### src/rtl/if_fetch_pkg.sv
// if_fetch_pkg: shared constants for the instruction-fetch stage.
//   NopInst      - instruction presented when no valid fetch is available
//   ResetNEnable - level of the active-low reset when asserted
//   HoldPcBit    - index of the pc hold bit in the hold flag bus
//   HoldIfIdBit  - index of the if_id hold bit in the hold flag bus
//   InstAddrBus / InstBus / HoldFlagBus - bus widths
package if_fetch_pkg;

  localparam int InstAddrBus = 32;
  localparam int InstBus     = 32;
  localparam int HoldFlagBus = 3;

  localparam logic [InstBus-1:0] NopInst      = 32'h0000_0013;
  localparam logic               ResetNEnable = 1'b0;

  localparam int HoldPcBit   = 2;
  localparam int HoldIfIdBit = 1;

endpackage

### src/rtl/sync_fifo.sv
// sync_fifo: small synchronous FIFO with flush, used for the in-flight
// address queue and the fetched-instruction queue.
// Ports:
//   i_clk, i_reset_n        clock, asynchronous active-low reset
//   i_push, i_push_data     write one entry
//   i_pop                   drop the head entry
//   i_flush                 empty the FIFO; wins over push and pop
//   o_count                 number of stored entries, 0..DEPTH
//   o_head                  oldest entry (undefined when o_count == 0)
// DEPTH must be a power of two so the pointers wrap naturally.
module sync_fifo #(
  parameter  int WIDTH = 32,
  parameter  int DEPTH = 2,
  localparam int CW    = $clog2(DEPTH + 1),
  localparam int PW    = (DEPTH > 1) ? $clog2(DEPTH) : 1
) (
  input  logic             i_clk,
  input  logic             i_reset_n,
  input  logic             i_push,
  input  logic [WIDTH-1:0] i_push_data,
  input  logic             i_pop,
  input  logic             i_flush,
  output logic [CW-1:0]    o_count,
  output logic [WIDTH-1:0] o_head
);

  localparam logic [CW-1:0] DepthC = CW'(DEPTH);

  logic [WIDTH-1:0] r_mem [DEPTH];
  logic [PW-1:0]    r_wr_ptr;
  logic [PW-1:0]    r_rd_ptr;
  logic [CW-1:0]    r_count;

  always_ff @(posedge i_clk or negedge i_reset_n) begin
    if (!i_reset_n) begin
      r_wr_ptr <= '0;
      r_rd_ptr <= '0;
      r_count  <= '0;
    end else if (i_flush) begin
      r_wr_ptr <= '0;
      r_rd_ptr <= '0;
      r_count  <= '0;
    end else begin
      if (i_push) r_wr_ptr <= r_wr_ptr + PW'(1);
      if (i_pop)  r_rd_ptr <= r_rd_ptr + PW'(1);
      case ({i_push, i_pop})
        2'b10:   r_count <= r_count + CW'(1);
        2'b01:   r_count <= r_count - CW'(1);
        default: r_count <= r_count;
      endcase
    end
  end

  // Storage needs no reset: o_count qualifies every read.
  always_ff @(posedge i_clk) begin
    if (i_push && !i_flush) r_mem[r_wr_ptr] <= i_push_data;
  end

  always @(posedge i_clk) begin
    if (i_reset_n && !i_flush) begin
      assert (!(i_push && !i_pop && r_count == DepthC));
      assert (!(i_pop && r_count == '0));
    end
  end

  assign o_count = r_count;
  assign o_head  = r_mem[r_rd_ptr];

endmodule

### src/rtl/if_fetch.sv
// if_fetch: instruction-fetch stage. Owns the pc, issues requests on the
// instruction bus, buffers in-order responses and presents one instruction
// (with its address) per cycle to the if_id buffer.
// Ports:
//   i_clk, i_reset_n            clock, asynchronous active-low reset
//   i_hold_flag                 {pc_hold, if_id_hold, id_ex_hold}; bit 0 unused
//   i_jump_flag, i_jump_addr    redirect; flushes every wrong-path fetch
//   o_ibus_req, o_ibus_addr     fetch request / address (= pc)
//   i_ibus_gnt                  request accepted this cycle
//   i_ibus_rvalid, i_ibus_rdata in-order response, >= 1 cycle after gnt
//   o_inst_valid, o_inst, o_inst_addr  output toward if_id (NOP/0 when invalid)
// Bus handshake: a request transfers on o_ibus_req && i_ibus_gnt. A raised
// request keeps its address until granted unless a jump or pc hold drops it.
// Responses are unconditionally accepted (no back-pressure on rvalid).
module if_fetch
  import if_fetch_pkg::*;
#(
  parameter logic [InstAddrBus-1:0] RESET_PC = 32'h0000_0000,
  parameter int                     DEPTH    = 2
) (
  input  logic                   i_clk,
  input  logic                   i_reset_n,
  input  logic [HoldFlagBus-1:0] i_hold_flag,
  input  logic                   i_jump_flag,
  input  logic [InstAddrBus-1:0] i_jump_addr,
  output logic                   o_ibus_req,
  output logic [InstAddrBus-1:0] o_ibus_addr,
  input  logic                   i_ibus_gnt,
  input  logic                   i_ibus_rvalid,
  input  logic [InstBus-1:0]     i_ibus_rdata,
  output logic                   o_inst_valid,
  output logic [InstBus-1:0]     o_inst,
  output logic [InstAddrBus-1:0] o_inst_addr
);

  localparam int            CW     = $clog2(DEPTH + 1);
  localparam int            IqW    = InstAddrBus + InstBus;
  localparam logic [CW-1:0] DepthC = CW'(DEPTH);

  logic [InstAddrBus-1:0] r_pc;
  logic [CW-1:0]          r_out_cnt;
  logic [CW-1:0]          r_drop_cnt;

  logic                   w_pc_hold;
  logic                   w_if_id_hold;
  logic                   w_unused_id_ex_hold;
  logic [CW:0]            w_busy;
  logic                   w_issue;
  logic                   w_keep;
  logic                   w_drop;
  logic                   w_iq_pop;
  logic [CW-1:0]          w_aq_cnt;
  logic [InstAddrBus-1:0] w_aq_head;
  logic [CW-1:0]          w_iq_cnt;
  logic [IqW-1:0]         w_iq_head;

  assign w_pc_hold           = i_hold_flag[HoldPcBit];
  assign w_if_id_hold        = i_hold_flag[HoldIfIdBit];
  assign w_unused_id_ex_hold = i_hold_flag[0];

  // Every slot is reserved at issue time (in flight or buffered), so the
  // instruction queue can never overflow.
  assign w_busy = {1'b0, r_out_cnt} + {1'b0, w_iq_cnt};

  assign o_ibus_req  = (i_reset_n != ResetNEnable) && !w_pc_hold && !i_jump_flag &&
                       (w_busy < {1'b0, DepthC});
  assign o_ibus_addr = r_pc;
  assign w_issue     = o_ibus_req && i_ibus_gnt;

  // Responses owed to a flushed path are discarded while drop_cnt is nonzero.
  assign w_drop = i_ibus_rvalid && (r_drop_cnt != '0);
  assign w_keep = i_ibus_rvalid && (r_drop_cnt == '0);

  assign o_inst_valid = (w_iq_cnt != '0) && !i_jump_flag;
  assign w_iq_pop     = o_inst_valid && !w_if_id_hold;
  assign o_inst       = o_inst_valid ? w_iq_head[InstBus-1:0] : NopInst;
  assign o_inst_addr  = o_inst_valid ? w_iq_head[IqW-1:InstBus] : '0;

  sync_fifo #(.WIDTH(InstAddrBus), .DEPTH(DEPTH)) u_aq (
    .i_clk       (i_clk),
    .i_reset_n   (i_reset_n),
    .i_push      (w_issue),
    .i_push_data (r_pc),
    .i_pop       (w_keep),
    .i_flush     (i_jump_flag),
    .o_count     (w_aq_cnt),
    .o_head      (w_aq_head)
  );

  sync_fifo #(.WIDTH(IqW), .DEPTH(DEPTH)) u_iq (
    .i_clk       (i_clk),
    .i_reset_n   (i_reset_n),
    .i_push      (w_keep),
    .i_push_data ({w_aq_head, i_ibus_rdata}),
    .i_pop       (w_iq_pop),
    .i_flush     (i_jump_flag),
    .o_count     (w_iq_cnt),
    .o_head      (w_iq_head)
  );

  always_ff @(posedge i_clk or negedge i_reset_n) begin
    if (!i_reset_n) begin
      r_pc       <= RESET_PC;
      r_out_cnt  <= '0;
      r_drop_cnt <= '0;
    end else begin
      if (i_jump_flag)  r_pc <= i_jump_addr;
      else if (w_issue) r_pc <= r_pc + 32'd4;

      // No issue happens in a jump cycle, so only rvalid moves out_cnt then.
      case ({w_issue, i_ibus_rvalid})
        2'b10:   r_out_cnt <= r_out_cnt + CW'(1);
        2'b01:   r_out_cnt <= r_out_cnt - CW'(1);
        default: r_out_cnt <= r_out_cnt;
      endcase

      // On a jump, every response still owed after this cycle is wrong-path.
      if (i_jump_flag) r_drop_cnt <= r_out_cnt - CW'(i_ibus_rvalid);
      else if (w_drop) r_drop_cnt <= r_drop_cnt - CW'(1);
    end
  end

  always @(posedge i_clk) begin
    if (i_reset_n) begin
      assert (!(i_ibus_rvalid && r_out_cnt == '0));
      assert (!(w_issue && r_out_cnt == DepthC));
      assert (r_drop_cnt <= r_out_cnt);
      assert (w_aq_cnt <= r_out_cnt);
      assert (!(w_unused_id_ex_hold === 1'bx));
    end
  end

endmodule
### config.mk
export PLATFORM = asap7
export DESIGN_NAME = if_fetch
export DESIGN_NICKNAME = d
export VERILOG_FILES = /design/src/rtl/if_fetch_pkg.sv /design/src/rtl/sync_fifo.sv /design/src/rtl/if_fetch.sv
export SDC_FILE = /design/constraint.sdc
export NUM_CORES = 1
export LEC_CHECK = 0
export ABC_AREA = 1
export CAP_MARGIN = 20
export CORE_MARGIN = 1
export CORE_UTILIZATION = 30
export CORNER = TC
export DETAILED_ROUTE_END_ITERATION = 8
export DONT_BUFFER_PORTS = 1
export HOLD_SLACK_MARGIN = 15.0
export MAX_ROUTING_LAYER = M5
export SYNTH_ARGS = -nofsm -noshare
export SYNTH_HDL_FRONTEND = slang
export SYNTH_HIERARCHICAL = 1
export SYNTH_MINIMUM_KEEP_SIZE = 0
export SYNTH_SLANG_ARGS = --single-unit
### constraint.sdc
# times in ps, capacitances in fF
create_clock -name i_clk -period 625 [get_ports i_clk]
set_clock_uncertainty 5 [all_clocks]
set_input_delay 0 -clock i_clk [delete_from_list [all_inputs] [get_ports i_clk]]
set_output_delay 0 -clock i_clk [all_outputs]
set_load 0.5 [all_outputs]
==> results of run 1 <==
[state kept, by name, summed over array words and instances, names as in the netlist]
signal and count:
u_aq/r_mem 64, r_drop_cnt 2, o_ibus_addr 32, u_iq/o_count 2
u_aq/r_wr_ptr 1, u_iq/r_mem 128, r_out_cnt 2, u_iq/r_wr_ptr 1
u_aq/r_rd_ptr 1, u_iq/r_rd_ptr 1
[through the flow]
step	power, mW	util (%)	cell area (um2)	worst slack (ps)	std cells
after floorplan	1.379	-	181.1	297.9	1339
after global routing	2.002	37.15	220.3	138.0	1983
after detailed placement	1.434	29.74	176.4	168.9	1449
after CTS	1.912	34.56	205.0	163.2	1773
final	1.927	37.15	220.3	157.0	1983
after global placement	1.423	29.74	176.4	168.8	1449
[worst register-to-register path, stage delays in order, from the launching register on]
cell and delay (ps):
DFFASRHQNx1 70, INVx1 27, INVx1 14, OAI21x1 18, NOR2x2 22, NAND2x2 60
INVx8 39, AND2x2 80, BUFx6f 60, NAND2x1 50, OAI21x1 15
[power by group through the flow]
stage	Combinational (mW)	Sequential, mW	Clock [mW]
2_1_floorplan	0.492	0.888	0
3_3_place_gp	0.522	0.901	0
3_5_place_dp	0.529	0.906	0
4_1_cts	0.628	0.891	0.393
5_1_grt	0.695	0.901	0.406
6_report	0.651	0.889	0.387
[how the worst min path moves through the flow]
stage	startpoint	cells past startpoint	endpoint	slack (ps)
global placement	i_reset_n	0	o_ibus_addr[0]	-25
detailed placement	i_reset_n	0	o_ibus_addr[0]	-25
CTS	i_jump_addr[16]	3	o_ibus_addr[16]	-79
global route	i_jump_flag	3	u_aq/r_wr_ptr	13
floorplan	i_reset_n	0	o_ibus_addr[0]	-26
finish	i_jump_flag	3	u_aq/r_wr_ptr	13
[layer usage]
layer / wire, um / GRT usage, %
M6: 0 / -
M5: 95 / 0.9146
M2: 1617 / 15.60
M7: 0 / -
M4: 302 / 1.950
M3: 1842 / 12.30
[cell type report]
| class | count | area (um2) | area share, % |
|---|---|---|---|
| clock inverters | 5 | 0.7873 | 0.3574 |
| flip-flops and latches | 234 | 71.91 | 32.64 |
| inverters | 59 | 2.829 | 1.284 |
| tie cells | 42 | 1.837 | 0.8338 |
| multi-input cells | 924 | 93.36 | 42.37 |
| well taps | 180 | 5.249 | 2.382 |
| clock buffers | 22 | 6.167 | 2.799 |
| repair buffers | 517 | 38.19 | 17.33 |
[repair_timing]
| item | in CTS | in global routing |
|---|---|---|
| setup endpoints to repair | 0 | 0 |
| endpoints found under the hold margin | 210 | 100 |
| hold buffers | 297 | 210 |
==> impl_metrics.toml, run 1 <==
[floorplanning]
num_rows = 90
core_um2 = 593.1
ios = 170
die_h_um = 26.45
die_w_um = 26.45
die-area_um2 = 699.6
initial_utilization_pct = 30.24

[sta]
finalSetupTns_ps = 0
fin_crit_ps = 468.0
period_share_pct = 74.89
slew_headroom_pct = 24.50
hold_viol_final = 0
whs_ps = 13.13
final-setup-viol-count = 0
slew_viol_final = 0
rsz0062_at_grt = "false"
fmax_ghz = 2.137
tightest_slew_ps = 241.6

[setup_path]
crit_chain = "INVx1 > INVx1 > OAI21x1 > NOR2x2 > NAND2x2 > INVx8 > AND2x2 > BUFx6f > NAND2x1 > OAI21x1"
cp-end-kind = "flip-flop"
endpoint = "u_aq/r_mem[1][18]"
cp_num_buf_inv = 4
worstSetupPathType = "reg2reg"
crit_fanout = 38
worst_r2r_path_depth = 10
critPathLaunch = "u_iq/o_count[0]"
reg2reg_slack_ps = 157
rr_endpoint = "u_aq/r_mem[1][18]"
cp_num_cells = 10
cp.arrival_ps = 541
start_kind = "flip-flop"
cpPeakStageDelay_ps = 79
r2r_start = "u_iq/o_count[0]"
crit_family = "simple AND/OR/NAND/NOR gates"
crit_path_top_delay_cell = "AND2x2"
cp_data_required_time_ps = 698

[finish]
drive_gt1_share_pct = 42.87
mostFrequentLayoutCell = "BUFx2"
final.fill_count = 2601
final_cell_mix = "BUFx2, NAND2x1, OAI21x1, DFFHQNx1, AND2x2"
antenna_cells = 0
fin_nets = 1866
syn_to_final_growth_pct = 22.84

[global_routing]
grt_pass1_wl_mm = 5.784
grt_pass1_vias = 11000
grt_use_total_pct = 8.221
gr-total-overflow = 0
grt_max_degree = 66

[drt]
vias_per_cell = 6.203
drt_iter0_markers = 162
firstDrtPassIters = 4
via_count = 12300
wl_per_cell_um = 1.945
wirelength_mm = 3.857
antenna_left = 0
route.detailed.drc = 0

[power]
combPwrFrac_pct = 33.8
p_seq_share_pct = 46.1
switchingPower_mw = 0.6157
p_clk_share_pct = 20.1
ir_drop_v = 0.002082
internal-power_mw = 1.311
p_leak_nw = 186.6
power_density_nw_per_um2 = 8748
swShare_pct = 31.94

[placement]
place_congestion = 0.5613
dp_hpwl_mm = 2.507
portBuffers = 0

[outcome]
status = "completed"

[clocking]
cts.sink_count = 234
cts_tree = "built"
postCtsSetupBuffers = 0
h-tree-depth = 1
clk-insertion-delay-late_ps = 88
clockRootBuffer = "BUFx8"
cts_buffers = 16
clock_tree.buffer_depth = 3
clkTransAtPathRegs_ps = 18
ctsResizeCount = 0

[yosys]
synth_area_per_cell_um2 = 0.1380
synthCells = 1300
synth.cell_area_um2 = 179.3
synth_warnings = 34

[job]
cap_violations = 0

[worst_hold_path]
hp-class = "in2reg"
Power figures use the tool's default switching activity.
==> inputs of run 2 (changes only) <==
==> constraint.sdc (replaced) <==
# times in ps, capacitances in fF
create_clock -name i_clk -period 464 [get_ports i_clk]
set_clock_uncertainty 5 [all_clocks]
set_input_delay 0 -clock i_clk [delete_from_list [all_inputs] [get_ports i_clk]]
set_output_delay 0 -clock i_clk [all_outputs]
set_load 0.5 [all_outputs]
==> run 2 against run 1 <==
- worst hold slack better by 2.2 ps
- total power up 34%
- final area grew 0.76%
- first-iteration DRC count fell by 1.9%
- routed wire length rose by 0.70%
==> impl_metrics.toml, run 2 (synthesized netlist as in run 1, its figures left out) <==
[setup_path]
start_kind = "flip-flop"
cp-end-kind = "flip-flop"
crit_fanout = 52
cp.arrival_ps = 483
cp_data_required_time_ps = 537
reg2reg_slack_ps = 54
worstSetupPathType = "reg2reg"
cpPeakStageDelay_ps = 71
crit_path_top_delay_cell = "DFFASRHQNx1"
crit_chain = "INVx1 > INVx1 > OAI21x1 > NOR2x2 > NAND2x2 > BUFx2 > INVx8 > AND2x2 > BUFx10 > NAND2x1 > OAI21x1"

[finish]
mostFrequentLayoutCell = "BUFx2"
fin_nets = 1879
final_cell_mix = "BUFx2, NAND2x1, OAI21x1, DFFHQNx1, AND2x2"
final.fill_count = 2594
syn_to_final_growth_pct = 23.78
postLayoutCoreUtil_pct = 37.43
stdcell_count = 1997
largest_reg_flops = 128
antenna_cells = 0
drive_gt1_share_pct = 43.31
top_register = "u_iq/r_mem"
finalInstanceArea_um2 = 222.0

[floorplanning]
die_w_um = 26.45
core_um2 = 593.1
initial_utilization_pct = 30.24
num_rows = 90
die-area_um2 = 699.6
ios = 170
die_h_um = 26.45

[sta]
fin_crit_ps = 410.2
hold_viol_final = 0
tightest_slew_ps = 205.5
rsz0062_at_grt = "false"
period_share_pct = 88.41
finalSetupTns_ps = 0
slew_headroom_pct = 35.78
whs_ps = 15.35
slew_viol_final = 0
final-setup-viol-count = 0
fmax_ghz = 2.438

[clocking]
clock_tree.buffer_depth = 3
clockRootBuffer = "BUFx8"
h-tree-depth = 1
cts_tree = "built"
postCtsSetupBuffers = 0
clkTransAtPathRegs_ps = 19
ctsResizeCount = 0
cts.sink_count = 234
cts_hold_buf = 301
clk-insertion-delay-late_ps = 88
cts_buffers = 16

[placement]
dp_hpwl_mm = 2.567
place_congestion = 0.5708
placed_area_um2 = 177.5
portBuffers = 0
dp.cells = 1459

[drt]
drt_iter0_markers = 159
vias_per_cell = 6.298
wl_m4_um = 337
route.detailed.drc = 0
wl_m3_mm = 1.854
wirelength_m2_mm = 1.624
via_count = 12580
wl_per_cell_um = 1.945
antenna_left = 0
wirelength_mm = 3.884
firstDrtPassIters = 4

[job]
cap_violations = 0

[global_routing]
grt_pass1_wl_mm = 5.759
use_m2_pct = 15.65
gr-usage-m3_pct = 12.25
grtUsagem4_pct = 2.071
grt_pass1_vias = 11070
top_usage_layer = "M2"
grt_use_total_pct = 8.196
gr-total-overflow = 0
grt_max_degree = 66

[power]
ir_drop_v = 0.002734
p_leak_nw = 188.9
power_density_nw_per_um2 = 11640

[worst_hold_path]
hp-class = "in2reg"

[outcome]
status = "completed"
run 2: stage by stage:
step | power (mW) | setup WS, ps
after detailed placement | 1.933 | 98.30
final | 2.585 | 53.79
after CTS | 2.564 | 91.67
after floorplan | 1.858 | 136.9
after global placement | 1.919 | 94.37
after global routing | 2.684 | 34.54
run 2: critical path, delay by kind of cell, from the launching register on:
family                 cells  cell delay (ps)
AOI/OAI and AO/OA          2               34
buffers and inverters      5              130
DFF                        1               71
and+or+nand+nor            4              121
run 2: worst paths after layout:
| kind | startpoint | endpoint | cells past startpoint |
|---|---|---|---|
| min | i_jump_flag | u_iq/r_wr_ptr | 3 |
| max | u_iq/o_count[0] | u_aq/r_mem[1][23] | 11 |
| max in group asynchronous | i_reset_n | o_ibus_addr[16] | 6 |
| min reg2reg | u_iq/r_mem[0][62] | u_iq/r_mem[0][62] | 1 |
| min in group asynchronous | i_reset_n | u_iq/o_count[1] | 6 |
| max reg2reg | u_iq/o_count[0] | u_aq/r_mem[1][23] | 11 |
run 2: final cells by class:
class | count | area (um2) | area share, %
repair buffers | 530 | 39.45 | 17.77
tie cells | 42 | 1.837 | 0.8275
clock buffers | 20 | 5.526 | 2.489
well taps | 180 | 5.249 | 2.364
flip-flops and latches | 234 | 71.91 | 32.39
inverters | 59 | 2.829 | 1.274
multi-input cells | 924 | 93.36 | 42.05
clock inverters | 8 | 1.837 | 0.8275
run 2: metal layers:
| metal | share of wire [%] | vias up |
|---|---|---|
| M7 | 0 | - |
| M6 | 0 | 0 |
| M5 | 1.8 | 0 |
| M4 | 8.7 | 80 |
| M3 | 48 | 518 |
| M2 | 42 | 6842 |
| M1 | - | 5138 |
run 2: report_power, final:
| group | internal, mW | switching (mW) | total, mW |
|---|---|---|---|
| Clock | 0.265 | 0.242 | 0.508 |
| Sequential | 1.00 | 0.191 | 1.19 |
| Combinational | 0.475 | 0.409 | 0.884 |
==> inputs of run 3 (changes only) <==
--- a/config.mk
+++ b/config.mk
@@ -7,13 +7,14 @@
 export LEC_CHECK = 0
 export ABC_AREA = 1
 export CAP_MARGIN = 20
-export CORE_MARGIN = 1
+export CORE_MARGIN = 0.5
 export CORE_UTILIZATION = 30
 export CORNER = TC
 export DETAILED_ROUTE_END_ITERATION = 8
 export DONT_BUFFER_PORTS = 1
 export HOLD_SLACK_MARGIN = 15.0
 export MAX_ROUTING_LAYER = M5
+export PLACE_DENSITY = 0.56
 export SYNTH_ARGS = -nofsm -noshare
 export SYNTH_HDL_FRONTEND = slang
 export SYNTH_HIERARCHICAL = 1
==> run 3 against run 2 <==
- worst hold slack better by 1.2 ps
- total power decreased by 0.64%
- utilization increased by 0.15 points
- clock power decreased by 4%
- sequential power is essentially flat
- count of clock-buffer cells in the layout increased by 1
- via count down 0.83%
- final cell count rose by 0.80%
- combinational power about the same
- first-iteration DRC count down 24%
- critical path type unchanged
==> impl_metrics.toml, run 3 (synthesized netlist as in run 1, its figures left out) <==
[outcome]
status = "completed"

[setup_path]
cp_num_buf_inv = 5
crit_fanout = 40
crit_path_top_delay_cell = "DFFASRHQNx1"
cp_data_required_time_ps = 536
cpPeakStageDelay_ps = 70
cp.arrival_ps = 453
worstSetupPathType = "reg2reg"
start_kind = "flip-flop"
crit_family = "buffers and inverters"
cp-end-kind = "flip-flop"
crit_chain = "INVx1 > INVx1 > OAI21x1 > NOR2x2 > NAND2x2 > BUFx2 > INVx8 > AND3x4 > BUFx3 > NAND2x1 > OAI21x1"

[finish]
postLayoutCoreUtil_pct = 37.58
fin_nets = 1896
final_cell_mix = "BUFx2, NAND2x1, OAI21x1, DFFHQNx1, AND2x2"
syn_to_final_growth_pct = 24.28
drive_gt1_share_pct = 43.81
stdcell_count = 2013
largest_reg_flops = 128
antenna_cells = 0
finalInstanceArea_um2 = 222.9
top_register = "u_iq/r_mem"
mostFrequentLayoutCell = "BUFx2"

[sta]
tightest_slew_ps = 208.7
rsz0062_at_grt = "false"
fin_ws_ps = 83.55
slew_headroom_pct = 34.78
period_share_pct = 81.99
fmax_ghz = 2.629
hold_viol_final = 0
fin_crit_ps = 380.4
finalSetupTns_ps = 0
slew_viol_final = 0
final-setup-viol-count = 0
whs_ps = 16.55

[drt]
firstDrtPassIters = 4
antenna_left = 0
wl_m4_um = 273
wl_m3_mm = 1.845
drt_iter0_markers = 121
wl_per_cell_um = 1.897
wirelength_mm = 3.818
via_count = 12470
wirelength_m2_mm = 1.619
route.detailed.drc = 0
vias_per_cell = 6.197

[clocking]
postCtsSetupBuffers = 0
clockRootBuffer = "BUFx8"
clkTransAtPathRegs_ps = 16
cts.sink_count = 234
clk-insertion-delay-late_ps = 89
cts_hold_buf = 301
cts_tree = "built"
ctsResizeCount = 0
h-tree-depth = 1
cts_buffers = 16
clock_tree.buffer_depth = 3

[placement]
place_congestion = 0.5663
placed_area_um2 = 177.3
portBuffers = 0
dp.cells = 1457
dp_hpwl_mm = 2.473
pre_cts_ws_ps = 100.6

[global_routing]
grt_max_degree = 66
grt_pass1_wl_mm = 5.711
gr-total-overflow = 0
grt_pass1_vias = 11040
grt_use_total_pct = 8.799

[power]
ir_drop_v = 0.002801
power.total_mw = 2.568
switchingPower_mw = 0.8325
swShare_pct = 32.41
power_density_nw_per_um2 = 11520
internal-power_mw = 1.736
p_seq_share_pct = 46.5
combPwrFrac_pct = 34.4
p_clk_share_pct = 19.1
p_leak_nw = 189.4

[floorplanning]
die_h_um = 25.45
core_um2 = 593.1
num_rows = 90
die_w_um = 25.45
die-area_um2 = 647.7
ios = 170
initial_utilization_pct = 30.24

[job]
cap_violations = 0

[worst_hold_path]
hp-class = "in2reg"
[run 3: cell count changes in the layout (fill, tap and decap cells not counted)]
cell	change
CKINVDCx6p67	+1
INVx5	-1
BUFx4f	-1
BUFx3	-3
INVx13	-1
BUFx24	-1
CKINVDCx5p33	-1
BUFx10	+2
BUFx2	+20
BUFx6f	+1
[run 3: metal layers]
| layer | track usage, % | share of wire (%) | up-vias |
|---|---|---|---|
| M1 | - | - | 5171 |
| M2 | 16.69 | 42 | 6758 |
| M3 | 13.41 | 48 | 466 |
| M4 | 1.868 | 7.2 | 79 |
| M5 | 0.9695 | 2.1 | 0 |
| M6 | - | 0 | 0 |
| M7 | - | 0 | - |
[run 3: tightest hold or removal path, stage by stage]
cell and delay [ps]:
BUFx2 15, BUFx2 17, BUFx2 17, BUFx2 20
NAND2x1 11, BUFx2 18, OAI21x1 7, BUFx2 17
[run 3: final timing paths]
check	startpoint	to	slack (ps)	depth (start not counted)
worst max-delay path	u_iq/o_count[0]	u_aq/r_mem[0][10]	84	11
worst min-delay path	i_ibus_rdata[20]	u_iq/r_mem[0][20]	17	8
worst max register to register	u_iq/o_count[0]	u_aq/r_mem[0][10]	84	11
worst min register to register	u_iq/r_mem[0][43]	u_iq/r_mem[0][43]	45	1
max in group asynchronous	i_reset_n	u_iq/o_count[0]	391	5
min in group asynchronous	i_reset_n	o_ibus_addr[12]	17	5
[run 3: cell type report]
cell class	count	area, um2
Inverter	59	2.829
Timing Repair Buffer	547	40.72
Clock buffer	21	5.453
Fill cell	2702	370.2
Multi-Input combinational cell	924	93.36
Sequential cell	234	71.91
Tie cell	42	1.837
Tap cell	180	5.249
Clock inverter	6	1.545
[run 3: power by group through the flow]
stage	clock network [mW]	registers, mW	logic, mW
6_report	0.490	1.19	0.884
5_1_grt	0.518	1.21	0.942
4_1_cts	0.500	1.20	0.851
3_5_place_dp	0	1.22	0.716
3_3_place_gp	0	1.21	0.706
2_1_floorplan	0	1.20	0.662
